Note: the PDK is modified. The flow below ran on ASAP7 with modified .lib files, in which the cells' delays, pin capacitances and power were randomly rescaled. The results are therefore not those of the original ASAP7. The other PDK files (.lef, .gds, wire RC) are unchanged.

$ cat src/rtl/pmu_quota_scheduler_if.sv
// Bus bundle between the PMU counter/config side and the shared quota scheduler.
// The scheduler takes the slave view. The counter bank and config registers take the master view.
interface pmu_quota_scheduler_if #(
    parameter int unsigned REG_WIDTH  = 32,
    parameter int unsigned N_COUNTERS = 9,
    parameter int unsigned N_CORES    = 4
);
    localparam int unsigned CORE_W = (N_CORES > 1) ? $clog2(N_CORES) : 1;

    logic                            softrst_i;
    logic                            en_i;
    logic [N_COUNTERS*REG_WIDTH-1:0] counter_value_i;
    logic [N_CORES*N_COUNTERS-1:0]   quota_mask_i;
    logic [N_CORES*REG_WIDTH-1:0]    quota_limit_i;
    logic [REG_WIDTH-1:0]            period_i;
    logic [N_CORES-1:0]              intr_ack_i;
    logic [N_CORES-1:0]              intr_quota_o;
    logic                            scan_done_o;
    logic [CORE_W-1:0]               cur_core_o;

    modport master (
        output softrst_i, en_i, counter_value_i, quota_mask_i, quota_limit_i,
               period_i, intr_ack_i,
        input  intr_quota_o, scan_done_o, cur_core_o
    );

    modport slave (
        input  softrst_i, en_i, counter_value_i, quota_mask_i, quota_limit_i,
               period_i, intr_ack_i,
        output intr_quota_o, scan_done_o, cur_core_o
    );
endinterface

$ cat src/rtl/pmu_quota_scheduler.sv
// Time-shared PMU quota checker: round-robin sums each core's masked counters and compares them against that core's limit.
// Sticky per-core interrupts are cleared by acknowledge or by the replenish-period timer.
module pmu_quota_scheduler #(
    parameter int unsigned REG_WIDTH  = 32,
    parameter int unsigned N_COUNTERS = 9,
    parameter int unsigned N_CORES    = 4
) (
    input logic                  clk_i,
    input logic                  rstn_i,
    pmu_quota_scheduler_if.slave bus
);
    localparam int unsigned SUM_WIDTH = REG_WIDTH + $clog2(N_COUNTERS);
    localparam int unsigned CORE_W    = (N_CORES > 1) ? $clog2(N_CORES) : 1;
    localparam int unsigned CNT_W     = (N_COUNTERS > 1) ? $clog2(N_COUNTERS) : 1;

    typedef enum logic [1:0] {
        S_IDLE,
        S_CLEAR,
        S_ACCUM,
        S_COMPARE
    } state_t;

    state_t                state_q;
    logic [CORE_W-1:0]     cur_core_q;
    logic [CNT_W-1:0]      cnt_idx_q;
    logic [SUM_WIDTH-1:0]  sum_q;
    logic [REG_WIDTH-1:0]  timer_q;
    logic [N_COUNTERS-1:0] mask_snap_q;
    logic [N_CORES-1:0]    intr_q;
    logic                  scan_done_q;

    logic [REG_WIDTH-1:0]  cnt_arr  [N_COUNTERS];
    logic [N_COUNTERS-1:0] mask_arr [N_CORES];
    logic [REG_WIDTH-1:0]  lim_arr  [N_CORES];

    // Unflatten the bus vectors so they can be indexed by the scan indices.
    for (genvar k = 0; k < N_COUNTERS; k++) begin : g_cnt
        assign cnt_arr[k] = bus.counter_value_i[k*REG_WIDTH +: REG_WIDTH];
    end
    for (genvar c = 0; c < N_CORES; c++) begin : g_core
        assign mask_arr[c] = bus.quota_mask_i[c*N_COUNTERS +: N_COUNTERS];
        assign lim_arr[c]  = bus.quota_limit_i[c*REG_WIDTH +: REG_WIDTH];
    end

    logic                 replen_c;
    logic                 mask_chg_c;
    logic                 last_cnt_c;
    logic                 last_core_c;
    logic                 over_c;
    logic [N_CORES-1:0]   core_bit_c;
    logic [SUM_WIDTH-1:0] addend_c;

    // >= rather than == so a period shrunk below the running timer fires on the next edge.
    assign replen_c    = bus.en_i && (bus.period_i != '0) &&
                         (timer_q >= (bus.period_i - REG_WIDTH'(1)));
    assign mask_chg_c  = ((state_q == S_ACCUM) || (state_q == S_COMPARE)) &&
                         (mask_arr[cur_core_q] != mask_snap_q);
    assign last_cnt_c  = (cnt_idx_q == CNT_W'(N_COUNTERS - 1));
    assign last_core_c = (cur_core_q == CORE_W'(N_CORES - 1));
    assign over_c      = (sum_q > SUM_WIDTH'(lim_arr[cur_core_q]));
    assign core_bit_c  = N_CORES'(1) << cur_core_q;
    assign addend_c    = mask_snap_q[cnt_idx_q] ? SUM_WIDTH'(cnt_arr[cnt_idx_q]) : '0;

    always_ff @(posedge clk_i or negedge rstn_i) begin
        if (!rstn_i) begin
            state_q     <= S_IDLE;
            cur_core_q  <= '0;
            cnt_idx_q   <= '0;
            sum_q       <= '0;
            timer_q     <= '0;
            mask_snap_q <= '0;
            intr_q      <= '0;
            scan_done_q <= 1'b0;
        end else if (bus.softrst_i) begin
            state_q     <= S_IDLE;
            cur_core_q  <= '0;
            cnt_idx_q   <= '0;
            sum_q       <= '0;
            timer_q     <= '0;
            mask_snap_q <= '0;
            intr_q      <= '0;
            scan_done_q <= 1'b0;
        end else begin
            scan_done_q <= 1'b0;
            intr_q      <= intr_q & ~bus.intr_ack_i;

            if (bus.en_i && (bus.period_i != '0)) begin
                timer_q <= replen_c ? '0 : timer_q + REG_WIDTH'(1);
            end

            // Replenish overrides the scan, compare result and acknowledge alike.
            if (replen_c) begin
                intr_q     <= '0;
                cur_core_q <= '0;
                state_q    <= S_CLEAR;
            end else if (mask_chg_c) begin
                state_q <= S_CLEAR;
            end else begin
                unique case (state_q)
                    S_IDLE: begin
                        if (bus.en_i) state_q <= S_CLEAR;
                    end
                    S_CLEAR: begin
                        sum_q       <= '0;
                        cnt_idx_q   <= '0;
                        mask_snap_q <= mask_arr[cur_core_q];
                        state_q     <= S_ACCUM;
                    end
                    S_ACCUM: begin
                        sum_q <= sum_q + addend_c;
                        if (last_cnt_c) begin
                            state_q <= S_COMPARE;
                        end else begin
                            cnt_idx_q <= cnt_idx_q + CNT_W'(1);
                        end
                    end
                    S_COMPARE: begin
                        // A same-cycle set outranks the acknowledge for this core.
                        if (over_c) intr_q <= (intr_q & ~bus.intr_ack_i) | core_bit_c;
                        if (last_core_c) begin
                            scan_done_q <= 1'b1;
                            cur_core_q  <= '0;
                        end else begin
                            cur_core_q <= cur_core_q + CORE_W'(1);
                        end
                        state_q <= bus.en_i ? S_CLEAR : S_IDLE;
                    end
                    default: state_q <= S_IDLE;
                endcase
            end
        end
    end

    assign bus.intr_quota_o = intr_q;
    assign bus.scan_done_o  = scan_done_q;
    assign bus.cur_core_o   = cur_core_q;
endmodule

$ cat src/flat_wrapper.sv
// flat-port wrapper written by rule: the top's interface ports become plain ports
module pmu_quota_scheduler_flat 
#(
    parameter int unsigned REG_WIDTH  = 32,
    parameter int unsigned N_COUNTERS = 9,
    parameter int unsigned N_CORES    = 4
)
  (clk_i, rstn_i, bus_softrst_i, bus_en_i, bus_counter_value_i, bus_quota_mask_i, bus_quota_limit_i, bus_period_i, bus_intr_ack_i, bus_intr_quota_o, bus_scan_done_o, bus_cur_core_o);
  pmu_quota_scheduler_if #(.REG_WIDTH(REG_WIDTH), .N_COUNTERS(N_COUNTERS), .N_CORES(N_CORES)) bus_i ();
  input logic clk_i;
  input logic rstn_i;
  input wire logic [$bits(bus_i.softrst_i)-1:0] bus_softrst_i;
  input wire logic [$bits(bus_i.en_i)-1:0] bus_en_i;
  input wire logic [$bits(bus_i.counter_value_i)-1:0] bus_counter_value_i;
  input wire logic [$bits(bus_i.quota_mask_i)-1:0] bus_quota_mask_i;
  input wire logic [$bits(bus_i.quota_limit_i)-1:0] bus_quota_limit_i;
  input wire logic [$bits(bus_i.period_i)-1:0] bus_period_i;
  input wire logic [$bits(bus_i.intr_ack_i)-1:0] bus_intr_ack_i;
  output wire logic [$bits(bus_i.intr_quota_o)-1:0] bus_intr_quota_o;
  output wire logic [$bits(bus_i.scan_done_o)-1:0] bus_scan_done_o;
  output wire logic [$bits(bus_i.cur_core_o)-1:0] bus_cur_core_o;
  assign bus_i.softrst_i = bus_softrst_i;
  assign bus_i.en_i = bus_en_i;
  assign bus_i.counter_value_i = bus_counter_value_i;
  assign bus_i.quota_mask_i = bus_quota_mask_i;
  assign bus_i.quota_limit_i = bus_quota_limit_i;
  assign bus_i.period_i = bus_period_i;
  assign bus_i.intr_ack_i = bus_intr_ack_i;
  assign bus_intr_quota_o = bus_i.intr_quota_o;
  assign bus_scan_done_o = bus_i.scan_done_o;
  assign bus_cur_core_o = bus_i.cur_core_o;
  pmu_quota_scheduler #(.REG_WIDTH(REG_WIDTH), .N_COUNTERS(N_COUNTERS), .N_CORES(N_CORES)) u_core (.clk_i(clk_i), .rstn_i(rstn_i), .bus(bus_i));
endmodule
$ cat config.mk
export PLATFORM = asap7
export DESIGN_NAME = pmu_quota_scheduler_flat
export DESIGN_NICKNAME = d
export VERILOG_FILES = /design/src/rtl/pmu_quota_scheduler_if.sv /design/src/rtl/pmu_quota_scheduler.sv /design/src/flat_wrapper.sv
export SDC_FILE = /design/constraint.sdc
export NUM_CORES = 1
export LEC_CHECK = 0
export BUFFER_PORTS_ARGS = -buffer_cell BUFx3_ASAP7_75t_R
export CAP_MARGIN = 20
export CORE_UTILIZATION = 55
export CORNER = WC
export DETAILED_ROUTE_END_ITERATION = 10
export PLACE_DENSITY_LB_ADDON = 0.1
export SLEW_MARGIN = 20
export SYNTH_ARGS = -nofsm -noshare
export SYNTH_HDL_FRONTEND = slang
export SYNTH_SLANG_ARGS = --single-unit
export WC_NLDM_LIB_FILES = /design/modified/asap7sc7p5t_AO_RVT_SS_nldm_211120.lib /design/modified/asap7sc7p5t_INVBUF_RVT_SS_nldm_220122.lib /design/modified/asap7sc7p5t_OA_RVT_SS_nldm_211120.lib /design/modified/asap7sc7p5t_SIMPLE_RVT_SS_nldm_211120.lib /design/modified/asap7sc7p5t_SEQ_RVT_SS_nldm_220123.lib
$ cat constraint.sdc
# times in ps, capacitances in fF
create_clock -name clk_i -period 820 [get_ports clk_i]
set_input_delay 164 -clock clk_i [delete_from_list [all_inputs] [get_ports clk_i]]
set_output_delay 164 -clock clk_i [all_outputs]
set_load 5 [all_outputs]
$ cat asap7_excerpts/config.mk
# From asap7/config.mk (excerpt)
# A value set with ?= is a default, which the design's own settings replace.
export DONT_USE_CELLS          = *x1p*_ASAP7* *xp*_ASAP7*
export DONT_USE_CELLS          += SDF* ICG*
export IO_PLACER_H             ?= M4
export IO_PLACER_V             ?= M5
export PLACE_DENSITY ?= 0.60
export MIN_ROUTING_LAYER       ?= M2
export MIN_CLK_ROUTING_LAYER   ?= M4
export MAX_ROUTING_LAYER       ?= M7
$ cat asap7_excerpts/tech.lef
# From asap7/lef/asap7_tech_1x_201209.lef (excerpt)
LAYER M1
  TYPE ROUTING ;
  DIRECTION VERTICAL ;
  PITCH 0.036 ;
  WIDTH 0.018 ;
END M1
LAYER M2
  TYPE ROUTING ;
  DIRECTION HORIZONTAL ;
  WIDTH 0.018 ;
  PITCH 0.045 0.036 ;
END M2
LAYER M3
  TYPE ROUTING ;
  DIRECTION VERTICAL ;
  PITCH 0.036 ;
  WIDTH 0.018 ;
END M3
LAYER M4
  TYPE ROUTING ;
  DIRECTION HORIZONTAL ;
  PITCH 0.048 ;
  WIDTH 0.024 ;
END M4
LAYER M5
  TYPE ROUTING ;
  DIRECTION VERTICAL ;
  PITCH 0.048 ;
  WIDTH 0.024 ;
END M5
LAYER M6
  TYPE ROUTING ;
  DIRECTION HORIZONTAL ;
  PITCH 0.064 ;
  WIDTH 0.032 ;
END M6
LAYER M7
  TYPE ROUTING ;
  DIRECTION VERTICAL ;
  PITCH 0.064 ;
  WIDTH 0.032 ;
  TYPE ROUTING ;
  DIRECTION VERTICAL ;
END M7
# From asap7/lef/asap7sc7p5t_28_R_1x_220121a.lef (excerpt)
SITE asap7sc7p5t
  CLASS CORE ;
  SIZE 0.054 BY 0.270 ;
END asap7sc7p5t
$ cat asap7_excerpts/setRC.tcl
# From asap7/setRC.tcl (excerpt)
# Resistance in kohm and capacitance in fF, per um of wire. Final timing uses extracted values instead.
set_layer_rc -layer M2 -resistance 4.62311E-02 -capacitance 1.84542E-01
set_layer_rc -layer M3 -resistance 3.63251E-02 -capacitance 1.53955E-01
set_layer_rc -layer M4 -resistance 2.03083E-02 -capacitance 1.89434E-01
set_layer_rc -layer M5 -resistance 1.93005E-02 -capacitance 1.71593E-01
set_layer_rc -layer M6 -resistance 1.18619E-02 -capacitance 1.76146E-01
set_layer_rc -layer M7 -resistance 1.25311E-02 -capacitance 1.47030E-01
set_wire_rc -signal -resistance 3.23151E-02 -capacitance 1.73323E-01
set_wire_rc -clock -resistance 5.13971E-02 -capacitance 1.44549E-01
$ cat asap7_excerpts/modified/cells.lib
/* modified .lib: these are not the original PDK's values */
/* An excerpt, not the whole library; the values are the modified ones that the flow read. It holds,
   for a selection of cell families, the type with the most instances after synthesis of run 1. Some
   cells of the worst setup path after layout of run 1 are included. Delay tables are given for some
   arcs of that path, cut to the rows and columns near its slews and loads. Of an arc's conditions,
   only those that set its delay on the path are kept. The other tables are samples, cut to their
   first index points. All files have the units and conditions of the first. Other cells, attributes
   and tables are omitted. */
/* /design/modified/asap7sc7p5t_AO_RVT_SS_nldm_211120.lib (modified) */
library (asap7sc7p5t_AO_RVT_SS_nldm_211120) {
  delay_model : table_lookup;
  capacitive_load_unit (1,ff);
  leakage_power_unit : "1pW";
  time_unit : "1ps";
  voltage_unit : "1V";
  input_threshold_pct_fall : 50;
  input_threshold_pct_rise : 50;
  nom_voltage : 0.63;
  output_threshold_pct_fall : 50;
  output_threshold_pct_rise : 50;
  slew_lower_threshold_pct_fall : 10;
  slew_lower_threshold_pct_rise : 10;
  slew_upper_threshold_pct_fall : 90;
  slew_upper_threshold_pct_rise : 90;
  lu_table_template (delay_template_7x7_x1) {
    variable_1 : input_net_transition;
    variable_2 : total_output_net_capacitance;
  }
  cell (AO21x1_ASAP7_75t_R) {
    area : 0.08748;
    leakage_power () {
      value : 2345.49;
    }
    pin (Y) {
      direction : output;
      function : "(A1 * A2) + (B)";
    }
    pin (A1) {
      direction : input;
      capacitance : 0.529941;
      rise_capacitance : 0.529941;
      fall_capacitance : 0.522272;
    }
    pin (A2) {
      direction : input;
      capacitance : 0.5441;
      rise_capacitance : 0.543854;
      fall_capacitance : 0.5441;
    }
    pin (B) {
      direction : input;
      capacitance : 0.545015;
      rise_capacitance : 0.541101;
      fall_capacitance : 0.545015;
    }
  }
  cell (AOI211x1_ASAP7_75t_R) {
    area : 0.17496;
    pin (Y) {
      direction : output;
      function : "(!A1 * !B * !C) + (!A2 * !B * !C)";
      timing () {
        related_pin : "B";
        timing_sense : negative_unate;
        timing_type : combinational;
        when : "(!A1 * A2 * !C)";
        cell_rise (delay_template_7x7_x1) {
          index_1 ("10, 20, 40");
          index_2 ("0.72, 1.44");
          values ( \
            "16.8188, 22.5053", \
            "18.6862, 24.4244", \
            "21.953, 28.1231" \
          );
        }
      }
    }
    pin (A1) {
      direction : input;
      capacitance : 0.783553;
      rise_capacitance : 0.780878;
      fall_capacitance : 0.783553;
    }
    pin (A2) {
      direction : input;
      capacitance : 0.868148;
      rise_capacitance : 0.858362;
      fall_capacitance : 0.868148;
    }
    pin (B) {
      direction : input;
      capacitance : 0.844719;
      rise_capacitance : 0.835723;
      fall_capacitance : 0.844719;
    }
    pin (C) {
      direction : input;
      capacitance : 0.931541;
      rise_capacitance : 0.931541;
      fall_capacitance : 0.928605;
    }
  }
}
/* /design/modified/asap7sc7p5t_INVBUF_RVT_SS_nldm_220122.lib (modified) */
library (asap7sc7p5t_INVBUF_RVT_SS_nldm_211120) {
  lu_table_template (delay_template_7x7_x1) {
    variable_1 : input_net_transition;
    variable_2 : total_output_net_capacitance;
  }
  cell (BUFx10_ASAP7_75t_R) {
    area : 0.20412;
    pin (Y) {
      direction : output;
      function : "A";
      timing () {
        related_pin : "A";
        timing_sense : positive_unate;
        timing_type : combinational;
        cell_fall (delay_template_7x7_x1) {
          index_1 ("80, 160");
          index_2 ("23.04, 46.08, 92.16");
          values ( \
            "51.8076, 61.1261, 78.3934", \
            "65.4645, 75.1958, 92.4689" \
          );
        }
      }
    }
    pin (A) {
      direction : input;
      capacitance : 1.41569;
      rise_capacitance : 1.41569;
      fall_capacitance : 1.41541;
    }
  }
  cell (BUFx2_ASAP7_75t_R) {
    area : 0.0729;
    leakage_power () {
      value : 2696.84;
    }
    pin (Y) {
      direction : output;
      function : "A";
    }
    pin (A) {
      direction : input;
      capacitance : 0.63819;
      rise_capacitance : 0.63819;
      fall_capacitance : 0.638033;
    }
  }
  cell (INVx1_ASAP7_75t_R) {
    area : 0.04374;
    leakage_power () {
      value : 841.518;
    }
    pin (Y) {
      direction : output;
      function : "!A";
      timing () {
        related_pin : "A";
        timing_sense : negative_unate;
        timing_type : combinational;
        cell_rise (delay_template_7x7_x1) {
          index_1 ("5, 10");
          index_2 ("0.72, 1.44");
          values ( \
            "7.84946, 11.5524", \
            "9.24735, 12.9758" \
          );
        }
      }
    }
    pin (A) {
      direction : input;
      capacitance : 0.688732;
      rise_capacitance : 0.688732;
      fall_capacitance : 0.687953;
    }
  }
}
/* /design/modified/asap7sc7p5t_OA_RVT_SS_nldm_211120.lib (modified) */
library (asap7sc7p5t_OA_RVT_SS_nldm_211120) {
  lu_table_template (delay_template_7x7_x1) {
    variable_1 : input_net_transition;
    variable_2 : total_output_net_capacitance;
  }
  power_lut_template (power_template_7x7_x1) {
    variable_1 : input_transition_time;
    variable_2 : total_output_net_capacitance;
  }
  cell (OA211x2_ASAP7_75t_R) {
    area : 0.11664;
    leakage_power () {
      value : 3367.08;
    }
    pin (Y) {
      direction : output;
      function : "(A1 * B * C) + (A2 * B * C)";
      timing () {
        related_pin : "B";
        timing_sense : positive_unate;
        timing_type : combinational;
        when : "(A1 * A2 * C)";
        cell_fall (delay_template_7x7_x1) {
          index_1 ("10, 20");
          index_2 ("1.44, 2.88");
          values ( \
            "29.3592, 32.7209", \
            "31.0886, 34.4489" \
          );
        }
      }
      internal_power () {
        related_pin : "C";
        when : "(!A1 * A2 * B)";
        rise_power (power_template_7x7_x1) {
          index_1 ("5, 10");
          index_2 ("1.44, 2.88, 5.76");
          values ( \
            "0.149972, 0.153902, 0.15949", \
            "0.149267, 0.153209, 0.158849" \
          );
        }
      }
    }
    pin (A1) {
      direction : input;
      capacitance : 0.529446;
      rise_capacitance : 0.526563;
      fall_capacitance : 0.529446;
    }
    pin (A2) {
      direction : input;
      capacitance : 0.563242;
      rise_capacitance : 0.563242;
      fall_capacitance : 0.562715;
    }
    pin (B) {
      direction : input;
      capacitance : 0.426982;
      rise_capacitance : 0.426982;
      fall_capacitance : 0.421124;
    }
    pin (C) {
      direction : input;
      capacitance : 0.438933;
      rise_capacitance : 0.438933;
      fall_capacitance : 0.430875;
    }
  }
}
/* /design/modified/asap7sc7p5t_SIMPLE_RVT_SS_nldm_211120.lib (modified) */
library (asap7sc7p5t_SIMPLE_RVT_SS_nldm_211120) {
  lu_table_template (delay_template_7x7_x1) {
    variable_1 : input_net_transition;
    variable_2 : total_output_net_capacitance;
  }
  power_lut_template (power_template_7x7_x1) {
    variable_1 : input_transition_time;
    variable_2 : total_output_net_capacitance;
  }
  cell (AND2x2_ASAP7_75t_R) {
    area : 0.08748;
    leakage_power () {
      value : 2664.98;
    }
    pin (Y) {
      direction : output;
      function : "(A * B)";
    }
    pin (A) {
      direction : input;
      capacitance : 0.510145;
      rise_capacitance : 0.510145;
      fall_capacitance : 0.498356;
    }
    pin (B) {
      direction : input;
      capacitance : 0.559042;
      rise_capacitance : 0.558472;
      fall_capacitance : 0.559042;
    }
  }
  cell (AND4x1_ASAP7_75t_R) {
    area : 0.10206;
    pin (Y) {
      direction : output;
      function : "(A * B * C * D)";
      timing () {
        related_pin : "A";
        timing_sense : positive_unate;
        timing_type : combinational;
        cell_rise (delay_template_7x7_x1) {
          index_1 ("20, 40");
          index_2 ("2.88, 5.76");
          values ( \
            "51.6453, 68.4736", \
            "56.4815, 73.3897" \
          );
        }
      }
    }
    pin (A) {
      direction : input;
      capacitance : 0.63049;
      rise_capacitance : 0.629739;
      fall_capacitance : 0.63049;
    }
    pin (B) {
      direction : input;
      capacitance : 0.582473;
      rise_capacitance : 0.582473;
      fall_capacitance : 0.57243;
    }
    pin (C) {
      direction : input;
      capacitance : 0.578332;
      rise_capacitance : 0.578332;
      fall_capacitance : 0.566544;
    }
    pin (D) {
      direction : input;
      capacitance : 0.600188;
      rise_capacitance : 0.600188;
      fall_capacitance : 0.586874;
    }
  }
  cell (MAJx2_ASAP7_75t_R) {
    area : 0.13122;
    leakage_power () {
      value : 2636.84;
    }
    pin (Y) {
      direction : output;
      function : "(A * B) + (A * C) + (B * C)";
      timing () {
        related_pin : "A";
        timing_sense : positive_unate;
        timing_type : combinational;
        cell_rise (delay_template_7x7_x1) {
          index_1 ("5, 10, 20");
          index_2 ("1.44, 2.88, 5.76");
          values ( \
            "27.2706, 32.3356, 41.1066", \
            "28.5824, 33.6333, 42.415", \
            "31.3319, 36.3717, 45.1368" \
          );
        }
      }
    }
    pin (A) {
      direction : input;
      capacitance : 0.622586;
      rise_capacitance : 0.622265;
      fall_capacitance : 0.622586;
    }
    pin (B) {
      direction : input;
      capacitance : 1.17178;
      rise_capacitance : 1.16237;
      fall_capacitance : 1.17178;
    }
    pin (C) {
      direction : input;
      capacitance : 0.988536;
      rise_capacitance : 0.988536;
      fall_capacitance : 0.986624;
    }
  }
  cell (NAND2x1_ASAP7_75t_R) {
    area : 0.08748;
    leakage_power () {
      value : 1631.84;
    }
    pin (Y) {
      direction : output;
      function : "(!A) + (!B)";
      timing () {
        related_pin : "A";
        timing_sense : negative_unate;
        timing_type : combinational;
        cell_rise (delay_template_7x7_x1) {
          index_1 ("5, 10");
          index_2 ("0.72, 1.44, 2.88");
          values ( \
            "8.15195, 10.7368, 15.7976", \
            "9.04738, 11.6544, 16.7363" \
          );
        }
      }
      internal_power () {
        related_pin : "B";
        rise_power (power_template_7x7_x1) {
          index_1 ("5, 10");
          index_2 ("0.72, 1.44");
          values ( \
            "0.120771, 0.124548", \
            "0.11581, 0.12054" \
          );
        }
      }
    }
    pin (A) {
      direction : input;
      capacitance : 0.943397;
      rise_capacitance : 0.943397;
      fall_capacitance : 0.910268;
    }
    pin (B) {
      direction : input;
      capacitance : 0.942933;
      rise_capacitance : 0.942839;
      fall_capacitance : 0.942933;
    }
  }
  cell (NOR2x1_ASAP7_75t_R) {
    area : 0.08748;
    leakage_power () {
      value : 1677.14;
    }
    pin (Y) {
      direction : output;
      function : "(!A * !B)";
      timing () {
        related_pin : "A";
        timing_sense : negative_unate;
        timing_type : combinational;
        cell_rise (delay_template_7x7_x1) {
          index_1 ("5, 10, 20");
          index_2 ("0.72, 1.44");
          values ( \
            "11.2952, 15.0618", \
            "12.6172, 16.4117", \
            "14.9058, 18.7287" \
          );
        }
      }
    }
    pin (A) {
      direction : input;
      capacitance : 1.20346;
      rise_capacitance : 1.16876;
      fall_capacitance : 1.20346;
    }
    pin (B) {
      direction : input;
      capacitance : 1.22324;
      rise_capacitance : 1.22324;
      fall_capacitance : 1.22103;
    }
  }
  cell (OR2x2_ASAP7_75t_R) {
    area : 0.08748;
    leakage_power () {
      value : 1574.88;
    }
    pin (Y) {
      direction : output;
      function : "(A) + (B)";
      timing () {
        related_pin : "A";
        timing_sense : positive_unate;
        timing_type : combinational;
        cell_fall (delay_template_7x7_x1) {
          index_1 ("40, 80, 160");
          index_2 ("1.44, 2.88");
          values ( \
            "33.6554, 37.6105", \
            "39.599, 43.771", \
            "47.4428, 51.8055" \
          );
        }
      }
    }
    pin (A) {
      direction : input;
      capacitance : 0.506146;
      rise_capacitance : 0.497168;
      fall_capacitance : 0.506146;
    }
    pin (B) {
      direction : input;
      capacitance : 0.520898;
      rise_capacitance : 0.520898;
      fall_capacitance : 0.519822;
    }
  }
  cell (TIEHIx1_ASAP7_75t_R) {
    area : 0.04374;
    leakage_power () {
      value : 1.06081;
    }
    pin (H) {
      direction : output;
      function : "1";
    }
  }
  cell (XNOR2x2_ASAP7_75t_R) {
    area : 0.16038;
    leakage_power () {
      value : 5707.13;
    }
    pin (Y) {
      direction : output;
      function : "(A * B) + (!A * !B)";
    }
    pin (A) {
      direction : input;
      capacitance : 1.236;
      rise_capacitance : 1.23489;
      fall_capacitance : 1.236;
    }
    pin (B) {
      direction : input;
      capacitance : 1.17654;
      rise_capacitance : 1.17654;
      fall_capacitance : 1.0599;
    }
  }
  cell (XOR2x2_ASAP7_75t_R) {
    area : 0.16038;
    pin (Y) {
      direction : output;
      function : "(A * !B) + (!A * B)";
      timing () {
        related_pin : "B";
        timing_sense : negative_unate;
        timing_type : combinational;
        when : "A";
        cell_rise (delay_template_7x7_x1) {
          index_1 ("5, 10");
          index_2 ("1.44, 2.88");
          values ( \
            "32.6738, 36.7352", \
            "33.838, 37.9031" \
          );
        }
      }
    }
    pin (A) {
      direction : input;
      capacitance : 1.16074;
      rise_capacitance : 1.0734;
      fall_capacitance : 1.16074;
    }
    pin (B) {
      direction : input;
      capacitance : 1.23458;
      rise_capacitance : 1.23458;
      fall_capacitance : 1.22362;
    }
  }
}
/* /design/modified/asap7sc7p5t_SEQ_RVT_SS_nldm_220123.lib (modified) */
library (asap7sc7p5t_SEQ_RVT_SS_nldm_220123) {
  lu_table_template (delay_template_7x7) {
    variable_1 : input_net_transition;
    variable_2 : total_output_net_capacitance;
  }
  power_lut_template (passive_power_template_7x1) {
    variable_1 : input_transition_time;
  }
  cell (DFFASRHQNx1_ASAP7_75t_R) {
    area : 0.37908;
    leakage_power () {
      value : 5365.88;
    }
    pin (QN) {
      direction : output;
      function : "IQN";
      timing () {
        related_pin : "CLK";
        timing_sense : non_unate;
        timing_type : rising_edge;
        cell_fall (delay_template_7x7) {
          index_1 ("20, 40");
          index_2 ("2.88, 5.76, 11.52, 23.04");
          values ( \
            "85.3577, 101.383, 126.875, 172.237", \
            "90.7507, 106.765, 132.284, 177.632" \
          );
        }
      }
    }
    pin (CLK) {
      direction : input;
      capacitance : 0.412283;
      rise_capacitance : 0.412283;
      fall_capacitance : 0.411726;
      internal_power () {
        when : "(!D * !RESETN * !SETN * !QN)";
        rise_power (passive_power_template_7x1) {
          index_1 ("5, 10");
          values ( \
            "0.244108, 0.2423" \
          );
        }
      }
    }
    pin (D) {
      direction : input;
      capacitance : 0.50142;
      rise_capacitance : 0.50142;
      fall_capacitance : 0.495608;
    }
    pin (RESETN) {
      direction : input;
      capacitance : 0.668824;
      rise_capacitance : 0.668824;
      fall_capacitance : 0.666013;
    }
    pin (SETN) {
      direction : input;
      capacitance : 0.975089;
      rise_capacitance : 0.975089;
      fall_capacitance : 0.974605;
    }
    ff (IQN,IQNN) {
      clear : "!SETN";
      clocked_on : "CLK";
      next_state : "!D";
      preset : "!RESETN";
    }
  }
}
(results with the modified .lib)
# Cells and area after synthesis of run 1, for the excerpt's cell types
# cell n total_area_um2
set synth_cells_by_type {}
lappend synth_cells_by_type {NAND2x1 159 13.909}
lappend synth_cells_by_type {INVx1 157 6.867}
lappend synth_cells_by_type {AO21x1 144 12.597}
lappend synth_cells_by_type {OA211x2 141 16.446}
lappend synth_cells_by_type {BUFx2 138 10.060}
lappend synth_cells_by_type {OR2x2 131 11.460}
lappend synth_cells_by_type {AND2x2 111 9.710}
lappend synth_cells_by_type {DFFASRHQNx1 90 34.117}
lappend synth_cells_by_type {XNOR2x2 75 12.028}
lappend synth_cells_by_type {NOR2x1 59 5.161}
lappend synth_cells_by_type {AOI211x1 40 6.998}
lappend synth_cells_by_type {MAJx2 36 4.724}
lappend synth_cells_by_type {XOR2x2 26 4.170}
lappend synth_cells_by_type {AND4x1 26 2.654}
lappend synth_cells_by_type {TIEHIx1 1 0.044}
lappend synth_cells_by_type {{other types (33)} 587 68.788}
lappend synth_cells_by_type {total 1921 219.735}

# Slew, load and delay along the final worst setup path of run 1
# Loads are pin plus wire capacitance. Wire resistance can move a delay away from a plain table lookup.
dict set report layout_launch {
  kind {flip-flop to flip-flop}
  launch_clk_at_ps 72.0
}
# cell arc edges wire_delay_in_ps in_slew_ps output_load_fF arc_delay_ps t_out_ps
set layout_arcs {}
lappend layout_arcs {DFFASRHQNx1 {CLK -> QN} {rise -> fall} 0.0 31.1 7.72 112.4 184.4}
lappend layout_arcs {BUFx10 {A -> Y} {fall -> fall} 0.3 85.7 42.72 50.9 235.6}
lappend layout_arcs {BUFx24 {A -> Y} {fall -> fall} 26.1 92.4 65.16 51.4 313.2}
lappend layout_arcs {OR2x2 {A -> Y} {fall -> fall} 41.8 134.5 1.95 46.3 401.3}
lappend layout_arcs {OA211x2 {B -> Y} {fall -> fall} 0.4 18.2 1.00 29.7 431.5}
lappend layout_arcs {AOI211x1 {B -> Y} {fall -> rise} 0.1 15.0 1.39 23.0 454.6}
lappend layout_arcs {OA31x2 {A3 -> Y} {rise -> rise} 0.1 55.5 4.09 33.4 488.1}
lappend layout_arcs {OR3x1 {C -> Y} {rise -> rise} 0.4 22.7 2.03 26.9 515.5}
lappend layout_arcs {AND4x1 {A -> Y} {rise -> rise} 0.2 27.8 4.28 61.5 577.1}
lappend layout_arcs {AND5x1 {C -> Y} {rise -> rise} 0.5 63.5 0.94 59.8 637.4}
lappend layout_arcs {AOI221x1 {B1 -> Y} {rise -> fall} 0.1 24.5 0.67 19.8 657.3}
lappend layout_arcs {OA21x2 {B -> Y} {fall -> fall} 0.0 27.1 4.03 21.4 678.7}
lappend layout_arcs {OA21x2 {A1 -> Y} {fall -> fall} 1.0 17.8 1.44 21.2 700.9}
lappend layout_arcs {XOR2x2 {B -> Y} {fall -> rise} 0.1 9.5 1.21 33.0 734.1}
lappend layout_arcs {AND3x1 {C -> Y} {rise -> rise} 0.2 12.4 0.68 30.5 764.8}
lappend layout_arcs {AO21x1 {B -> Y} {rise -> rise} 0.1 19.9 0.56 19.6 784.4}
dict set report layout_path_end {
  arrival_ps 784.4
  t_required_ps 869.4
  setup_slack_ps 85.0
}

(results with the modified .lib)
==> metrics.yaml, run 1 <==
outcome:
  status: "complete, no violations"
yosys:
  synth_seq_cells: 90
  seq_area_frac_synth_pct: 15.5
  synth_flop_cell: "DFFASRHQNx1"
  synthCells: 1921
  ys_types: 48
  async_flop_share_pct: 100
  syn_area_per_cell_um2: 0.114
  synth_area_um2: 220
  ys_warn_count: 1
placed_design:
  dpl.hpwl_um: 5300
  gp_congestion: 0.614
  placedCellCount: 2537
  port_buffers: 498
sta:
  drv_slew: 0
  hold_violations: 0
  layout_min_cycle_time_ps: 735
  period_share_pct: 89.6
  setup_viol: 0
  max_clock_freq_mhz: 1360
  worst_clock_skew_ps: 6.07
  rsz0062_at_grt: "no"
  finalHoldWorstSlack_ps: 67.8
  relSlewSlack_pct: 19.2
  worstMarginPinSlew_ps: 259
  tns_ps: 0
routing:
  route.layer.m2.wl_um: 1890
  wl_m4_um: 660
  viasPerCell: 7.85
  detail_route.wl_per_cell_um: 2.45
  finalWirelength_um: 6270
  drtAntennaViolNets: 0
  dr.pass1.iters: 4
  wl_m3_um: 3110
  drt-initial-drc-count: 525
  drcViolationCount: 0
  route.vias.total: 20075
clock_tree:
  clk_pin_slew_worst_paths_ps: 31
  cts_buffer_depth: 2
  postCtsSetupRepairBufs: 0
  cts_sinks: 90
  cts-buffers-inserted: 9
  holdBufCountCts: 0
  clock_latency_ps: 74
  cts_tree: "done"
  cts_resized: 0
  cts-root-buf: "BUFx4"
  htreeDepth: 3
floorplan:
  die-area_um2: 483
  start_util_pct: 55.9
  die_h_um: 22.0
  die_x_um: 22.0
  core_area_um2: 393
  ios: 499
  rows: 73
global_route:
  first_global_vias: 19028
  grt_pass1_wl_um: 9470
  grt_usage_pct: 15.2
  grt_max_degree: 153
  grt_overflow: 0
job:
  max_cap_violations: 0
setup_path:
  critPathSlowestCell: "DFFASRHQNx1"
  critPathCaptureType: "register"
  worst_path_most_repeated_cell: "OA21x2"
  path_class: "reg2reg"
  cpPeakStageDelay_ps: 112
  crit_fanout: 93
  setup.worst_path.start_class: "register"
  crit_family: "simple AND/OR/NAND/NOR gates"
  cp_cell_sequence: "BUFx10 -> BUFx24 -> OR2x2 -> OA211x2 -> AOI211x1 -> OA31x2 -> OR3x1 -> AND4x1 -> AND5x1 -> AOI221x1 -> OA21x2 -> OA21x2 -> XOR2x2 -> AND3x1 -> AO21x1"
  cp.arrival_ps: 784
  cp_num_buf_inv: 2
  cp.required_ps: 869
cells_and_area:
  seqCellArea_um2: 34.1
  area_growth_pct: 20.9
  fillers: 2261
  drive_gt1_share_pct: 50.2
  insertedDiodeCount: 0
  nets: 2897
  multi_input_area_um2: 168
  stdcell_count: 2556
power:
  power.density_mw_per_mm2: 1870
  p_leak_nw: 4450
  ir_drop_uv: 1420
hold_path:
  min_path_type: "reg2reg"
logic make-up after synthesis:
logic type / synth area share (%)
simple gates: 29.9
compound gates: 36.8
buf+inv: 8.15
xor+xnor: 7.45
flops: 15.5
fa+ha+maj: 2.15
other cells: 0.0199
synth_stat cells (2+ instances only):
master | count | area, um2
OAI21x1 | 122 | 14.2
AO32x1 | 20 | 2.33
AO211x2 | 8 | 1.87
BUFx2 | 138 | 10.1
BUFx3 | 8 | 0.700
BUFx6f | 2 | 0.292
OR2x2 | 131 | 11.5
INVx1 | 157 | 6.87
AO21x1 | 144 | 12.6
XOR2x2 | 26 | 4.17
AO31x2 | 5 | 1.17
AO22x1 | 7 | 0.919
NAND2x1 | 159 | 13.9
OA211x2 | 141 | 16.4
NOR3x1 | 18 | 2.89
OR5x1 | 11 | 1.28
DFFASRHQNx1 | 90 | 34.1
AND4x1 | 26 | 2.65
XNOR2x2 | 75 | 12.0
OR3x1 | 92 | 8.05
AND2x2 | 111 | 9.71
AOI221x1 | 4 | 0.816
AND5x1 | 5 | 0.583
MAJx2 | 36 | 4.72
OA22x2 | 6 | 0.875
AOI21x1 | 27 | 3.15
AOI22x1 | 4 | 0.583
OAI22x1 | 9 | 1.31
OA31x2 | 18 | 3.94
AO33x2 | 2 | 0.292
NOR2x1 | 59 | 5.16
OA33x2 | 3 | 0.437
NAND3x1 | 6 | 0.962
AOI211x1 | 40 | 7.00
OR4x1 | 36 | 3.67
OA21x2 | 89 | 9.08
AO221x1 | 22 | 3.21
AND3x1 | 54 | 4.72
placed cells by master, fill, tap and decap left out, drive strengths merged, types with 22 or more instances in the layout:
master	synthesis	routed
AOI211	40	40
OR4	36	36
OA21	89	89
OR3	93	93
NOR2	60	60
OR2	132	132
DFFASRHQN	90	90
AO21	145	145
AO221	22	22
BUF	148	543
MAJ	36	36
INV	157	162
AND2	112	112
AOI21	27	27
XNOR2	76	76
TIEHI	1	90
OAI21	122	122
AND3	54	54
NAND2	159	159
OA211	141	141
AND4	26	26
XOR2	26	26
path summary, 6_finish.rpt:
kind	startpoint	end	slack [ps]	cells past startpoint
max in group asynchronous	rstn_i	u_core.timer_q[15]$_DFFE_PN0P_	515	2
worst max register to register	u_core.cnt_idx_q[0]$_DFFE_PN0P_	u_core.sum_q[28]$_DFFE_PN0P_	85	15
worst min register to register	u_core.mask_snap_q[3]$_DFFE_PN0P_	u_core.mask_snap_q[3]$_DFFE_PN0P_	68	1
worst min-delay path	u_core.mask_snap_q[3]$_DFFE_PN0P_	u_core.mask_snap_q[3]$_DFFE_PN0P_	68	1
min in group asynchronous	rstn_i	u_core.mask_snap_q[4]$_DFFE_PN0P_	121	1
worst max-delay path	u_core.cnt_idx_q[0]$_DFFE_PN0P_	u_core.sum_q[28]$_DFFE_PN0P_	85	15
final cells by class:
class	instances	share of cell area, %
clock buffers	11	0.450
inverters	157	2.62
flip-flops and latches	90	12.8
tie cells	90	1.48
clock inverters	5	0.170
multi-input cells	1525	63.1
repair buffers	532	17.7
well taps	146	1.60
layer usage:
layer	vias up	global-route usage [%]	part of all wire (%)
M1	7744	-	-
M2	10474	29.3	30
M3	1375	31.5	50
M4	482	5.27	11
M5	0	8.19	9.6
M6	0	0	0
M7	-	0	0
metrics by stage:
stage          setup WS (ps)  util, %  power [mW]  cell area, um2
2_1_floorplan           56.6        -       0.376             224
3_3_place_gp            37.5     67.0       0.439             263
3_5_place_dp            27.0     67.0       0.441             263
4_1_cts                 97.2     67.5       0.495             265
5_1_grt                 70.6     67.6       0.516             266
6_report                85.0     67.6       0.498             266
power breakdown:
| group | switching, mW | leakage (nW) | internal, mW | total [mW] |
|---|---|---|---|---|
| Sequential | 0.00849 | 222 | 0.0728 | 0.0816 |
| Clock | 0.0378 | 37.5 | 0.0171 | 0.0549 |
| Combinational | 0.195 | 4200 | 0.162 | 0.362 |
sequential cells by signal, indices dropped and copies added, names as in the netlist:
name	cells
u_core.bus.scan_done_o	1
u_core.mask_snap_q	9
u_core.bus.intr_quota_o	4
u_core.state_q	2
u_core.sum_q	36
u_core.bus.cur_core_o	2
u_core.cnt_idx_q	4
u_core.timer_q	32
No activity file was read; power rests on OpenSTA's default activity.
==> run 2, diff against run 1 <==
--- a/config.mk
+++ b/config.mk
@@ -5,7 +5,7 @@
 export SDC_FILE = /design/constraint.sdc
 export NUM_CORES = 1
 export LEC_CHECK = 0
-export BUFFER_PORTS_ARGS = -buffer_cell BUFx3_ASAP7_75t_R
+export BUFFER_PORTS_ARGS = -buffer_cell BUFx2_ASAP7_75t_R
 export CAP_MARGIN = 20
 export CORE_UTILIZATION = 55
 export CORNER = WC
(results with the modified .lib)
==> run 2 against run 1 <==
Register-to-register slack worse by 13 ps; fmax down 1.8%; cell area down 2.6%; critical endpoint unchanged; die area unchanged; first-iteration DRC count up 5.3%; highest routed layer unchanged; global-route usage down 0.18 points.
==> metrics.yaml, run 2 (same netlist as run 1, synthesis figures left out) <==
sta:
  setup_viol: 0
  period_share_pct: 91.3
  drv_slew: 0
  tns_ps: 0
  hold_violations: 0
  worst_clock_skew_ps: 7.46
  layout_min_cycle_time_ps: 748
  relSlewSlack_pct: 8.15
  max_clock_freq_mhz: 1340
  rsz0062_at_grt: "no"
  worstMarginPinSlew_ps: 294
hold_path:
  min_to: "u_core.mask_snap_q[2]$_DFFE_PN0P_"
  hold_path_startpoint: "u_core.mask_snap_q[2]$_DFFE_PN0P_"
  min_path_type: "reg2reg"
  hold-path-cell-count: 1
cells_and_area:
  insertedDiodeCount: 0
  nets: 2898
  largest-register: "u_core.sum_q"
  area_growth_pct: 17.7
  fillers: 2349
  seqCellArea_um2: 34.1
  mostFrequentLayoutCell: "BUFx2"
  mostFrequentLayoutCells: "BUFx2, NAND2x1, INVx1, AO21x1, OA211x2"
  reg_top3: "u_core.sum_q (36), u_core.timer_q (32), u_core.mask_snap_q (9)"
  drive_gt1_share_pct: 50.3
  multi_input_area_um2: 168
  largest_register_ff_count: 36
global_route:
  first_global_vias: 19061
  grt_usage_pct: 15.0
  grt_overflow: 0
  grt_max_degree: 113
  grt_pass1_wl_um: 9380
power:
  p_leak_nw: 4120
  ir_drop_uv: 1080
  p_total_mw: 0.499
  power.density_mw_per_mm2: 1930
floorplan:
  die_h_um: 22.0
  rows: 73
  die_x_um: 22.0
  core_area_um2: 393
  start_util_pct: 55.9
  ios: 499
  die-area_um2: 483
clock_tree:
  cts_sinks: 90
  postCtsSetupRepairBufs: 0
  clock_latency_ps: 75
  cts_resized: 0
  holdBufCountCts: 0
  clk_pin_slew_worst_paths_ps: 31
  htreeDepth: 3
  cts_tree: "done"
  cts-buffers-inserted: 9
  cts-root-buf: "BUFx4"
  cts_buffer_depth: 2
setup_path:
  r2r_cells: 15
  crit_fanout: 77
  r2r_slack_ps: 72
  setup.worst_path.start_class: "register"
  cp.arrival_ps: 798
  critPathCaptureType: "register"
  path_class: "reg2reg"
  cp.required_ps: 870
  r2r-end: "u_core.sum_q[28]$_DFFE_PN0P_"
  timing.rr.start: "u_core.cnt_idx_q[0]$_DFFE_PN0P_"
routing:
  drt-initial-drc-count: 553
  dr.pass1.iters: 4
  viasPerCell: 7.82
  drcViolationCount: 0
  finalWirelength_um: 6220
  detail_route.wl_per_cell_um: 2.43
  drtAntennaViolNets: 0
  route.vias.total: 20000
placed_design:
  dpl.hpwl_um: 5240
  gp_congestion: 0.626
  port_buffers: 498
outcome:
  status: "complete, no violations"
job:
  max_cap_violations: 0
-- run 2: cell types whose count changed in the layout (fill, tap and decap cells not counted), sizes merged --
cell | before | now
BUF | 543 | 546
INV | 162 | 160
-- run 2: worst max path at each step --
stage | cells after the start | from | slack, ps | end
after floorplan | 17 | bus_period_i[4] | 57 | u_core.sum_q[23]$_DFFE_PN0P_
after global placement | 16 | bus_period_i[2] | 38 | u_core.timer_q[0]$_DFFE_PN0P_
after detailed placement | 16 | bus_period_i[2] | 33 | u_core.state_q[1]$_DFFE_PN0P_
after CTS | 13 | u_core.cnt_idx_q[0]$_DFFE_PN0P_ | 109 | u_core.sum_q[28]$_DFFE_PN0P_
after global routing | 15 | u_core.cnt_idx_q[0]$_DFFE_PN0P_ | 75 | u_core.sum_q[28]$_DFFE_PN0P_
final | 15 | u_core.cnt_idx_q[0]$_DFFE_PN0P_ | 72 | u_core.sum_q[28]$_DFFE_PN0P_
-- run 2: critical path, cell delays in order, from the launching register on --
cell and delay (ps):
DFFASRHQNx1 114, BUFx6f 49, BUFx6f 60, OR2x2 46
OA211x2 30, AOI211x1 24, OA31x2 34, OR3x1 26
AND4x1 61, AND5x1 60, AOI221x1 20, OA21x2 22
OA21x2 22, XOR2x2 34, AND3x1 30, AO21x1 20
-- run 2: report_power, final --
part / leakage, nW / internal [mW] / switching, mW
clock network: 54.8 / 0.0256 / 0.0375
logic: 3840 / 0.154 / 0.196
registers: 222 / 0.0728 / 0.00842
-- run 2: stage by stage --
| stage | utilization [%] | cells | instance area, um2 | hold WS [ps] | setup WS, ps |
|---|---|---|---|---|---|
| floorplan | - | 2010 | 224 | 65.6 | 56.6 |
| global placement | 65.3 | 2539 | 256 | 69.5 | 37.8 |
| detailed placement | 65.3 | 2539 | 256 | 68.9 | 33.0 |
| CTS | 65.8 | 2555 | 258 | 67.9 | 109 |
| global route | 65.9 | 2557 | 259 | 69.5 | 75.0 |
| finish | 65.9 | 2557 | 259 | 67.3 | 71.7 |
-- run 2: routing by layer --
layer | wire, um | up-vias | part of all wire, % | track usage (%)
M3 | 3070 | 1338 | 49 | 31.4
M6 | 0 | 0 | 0 | 0
M4 | 613 | 464 | 9.9 | 4.82
M7 | 0 | - | 0 | 0
M1 | - | 7745 | - | -
M5 | 595 | 0 | 9.6 | 7.90
M2 | 1940 | 10453 | 31 | 29.2
-- run 2: final cells by class --
class                           count  share of cell area [%]
Tie cell                           90                    1.52
Timing Repair Buffer              533                    15.3
Tap cell                          146                    1.65
Clock inverter                      3                   0.113
Inverter                          157                    2.69
Clock buffer                       13                   0.710
Sequential cell                    90                    13.2
Multi-Input combinational cell   1525                    64.8
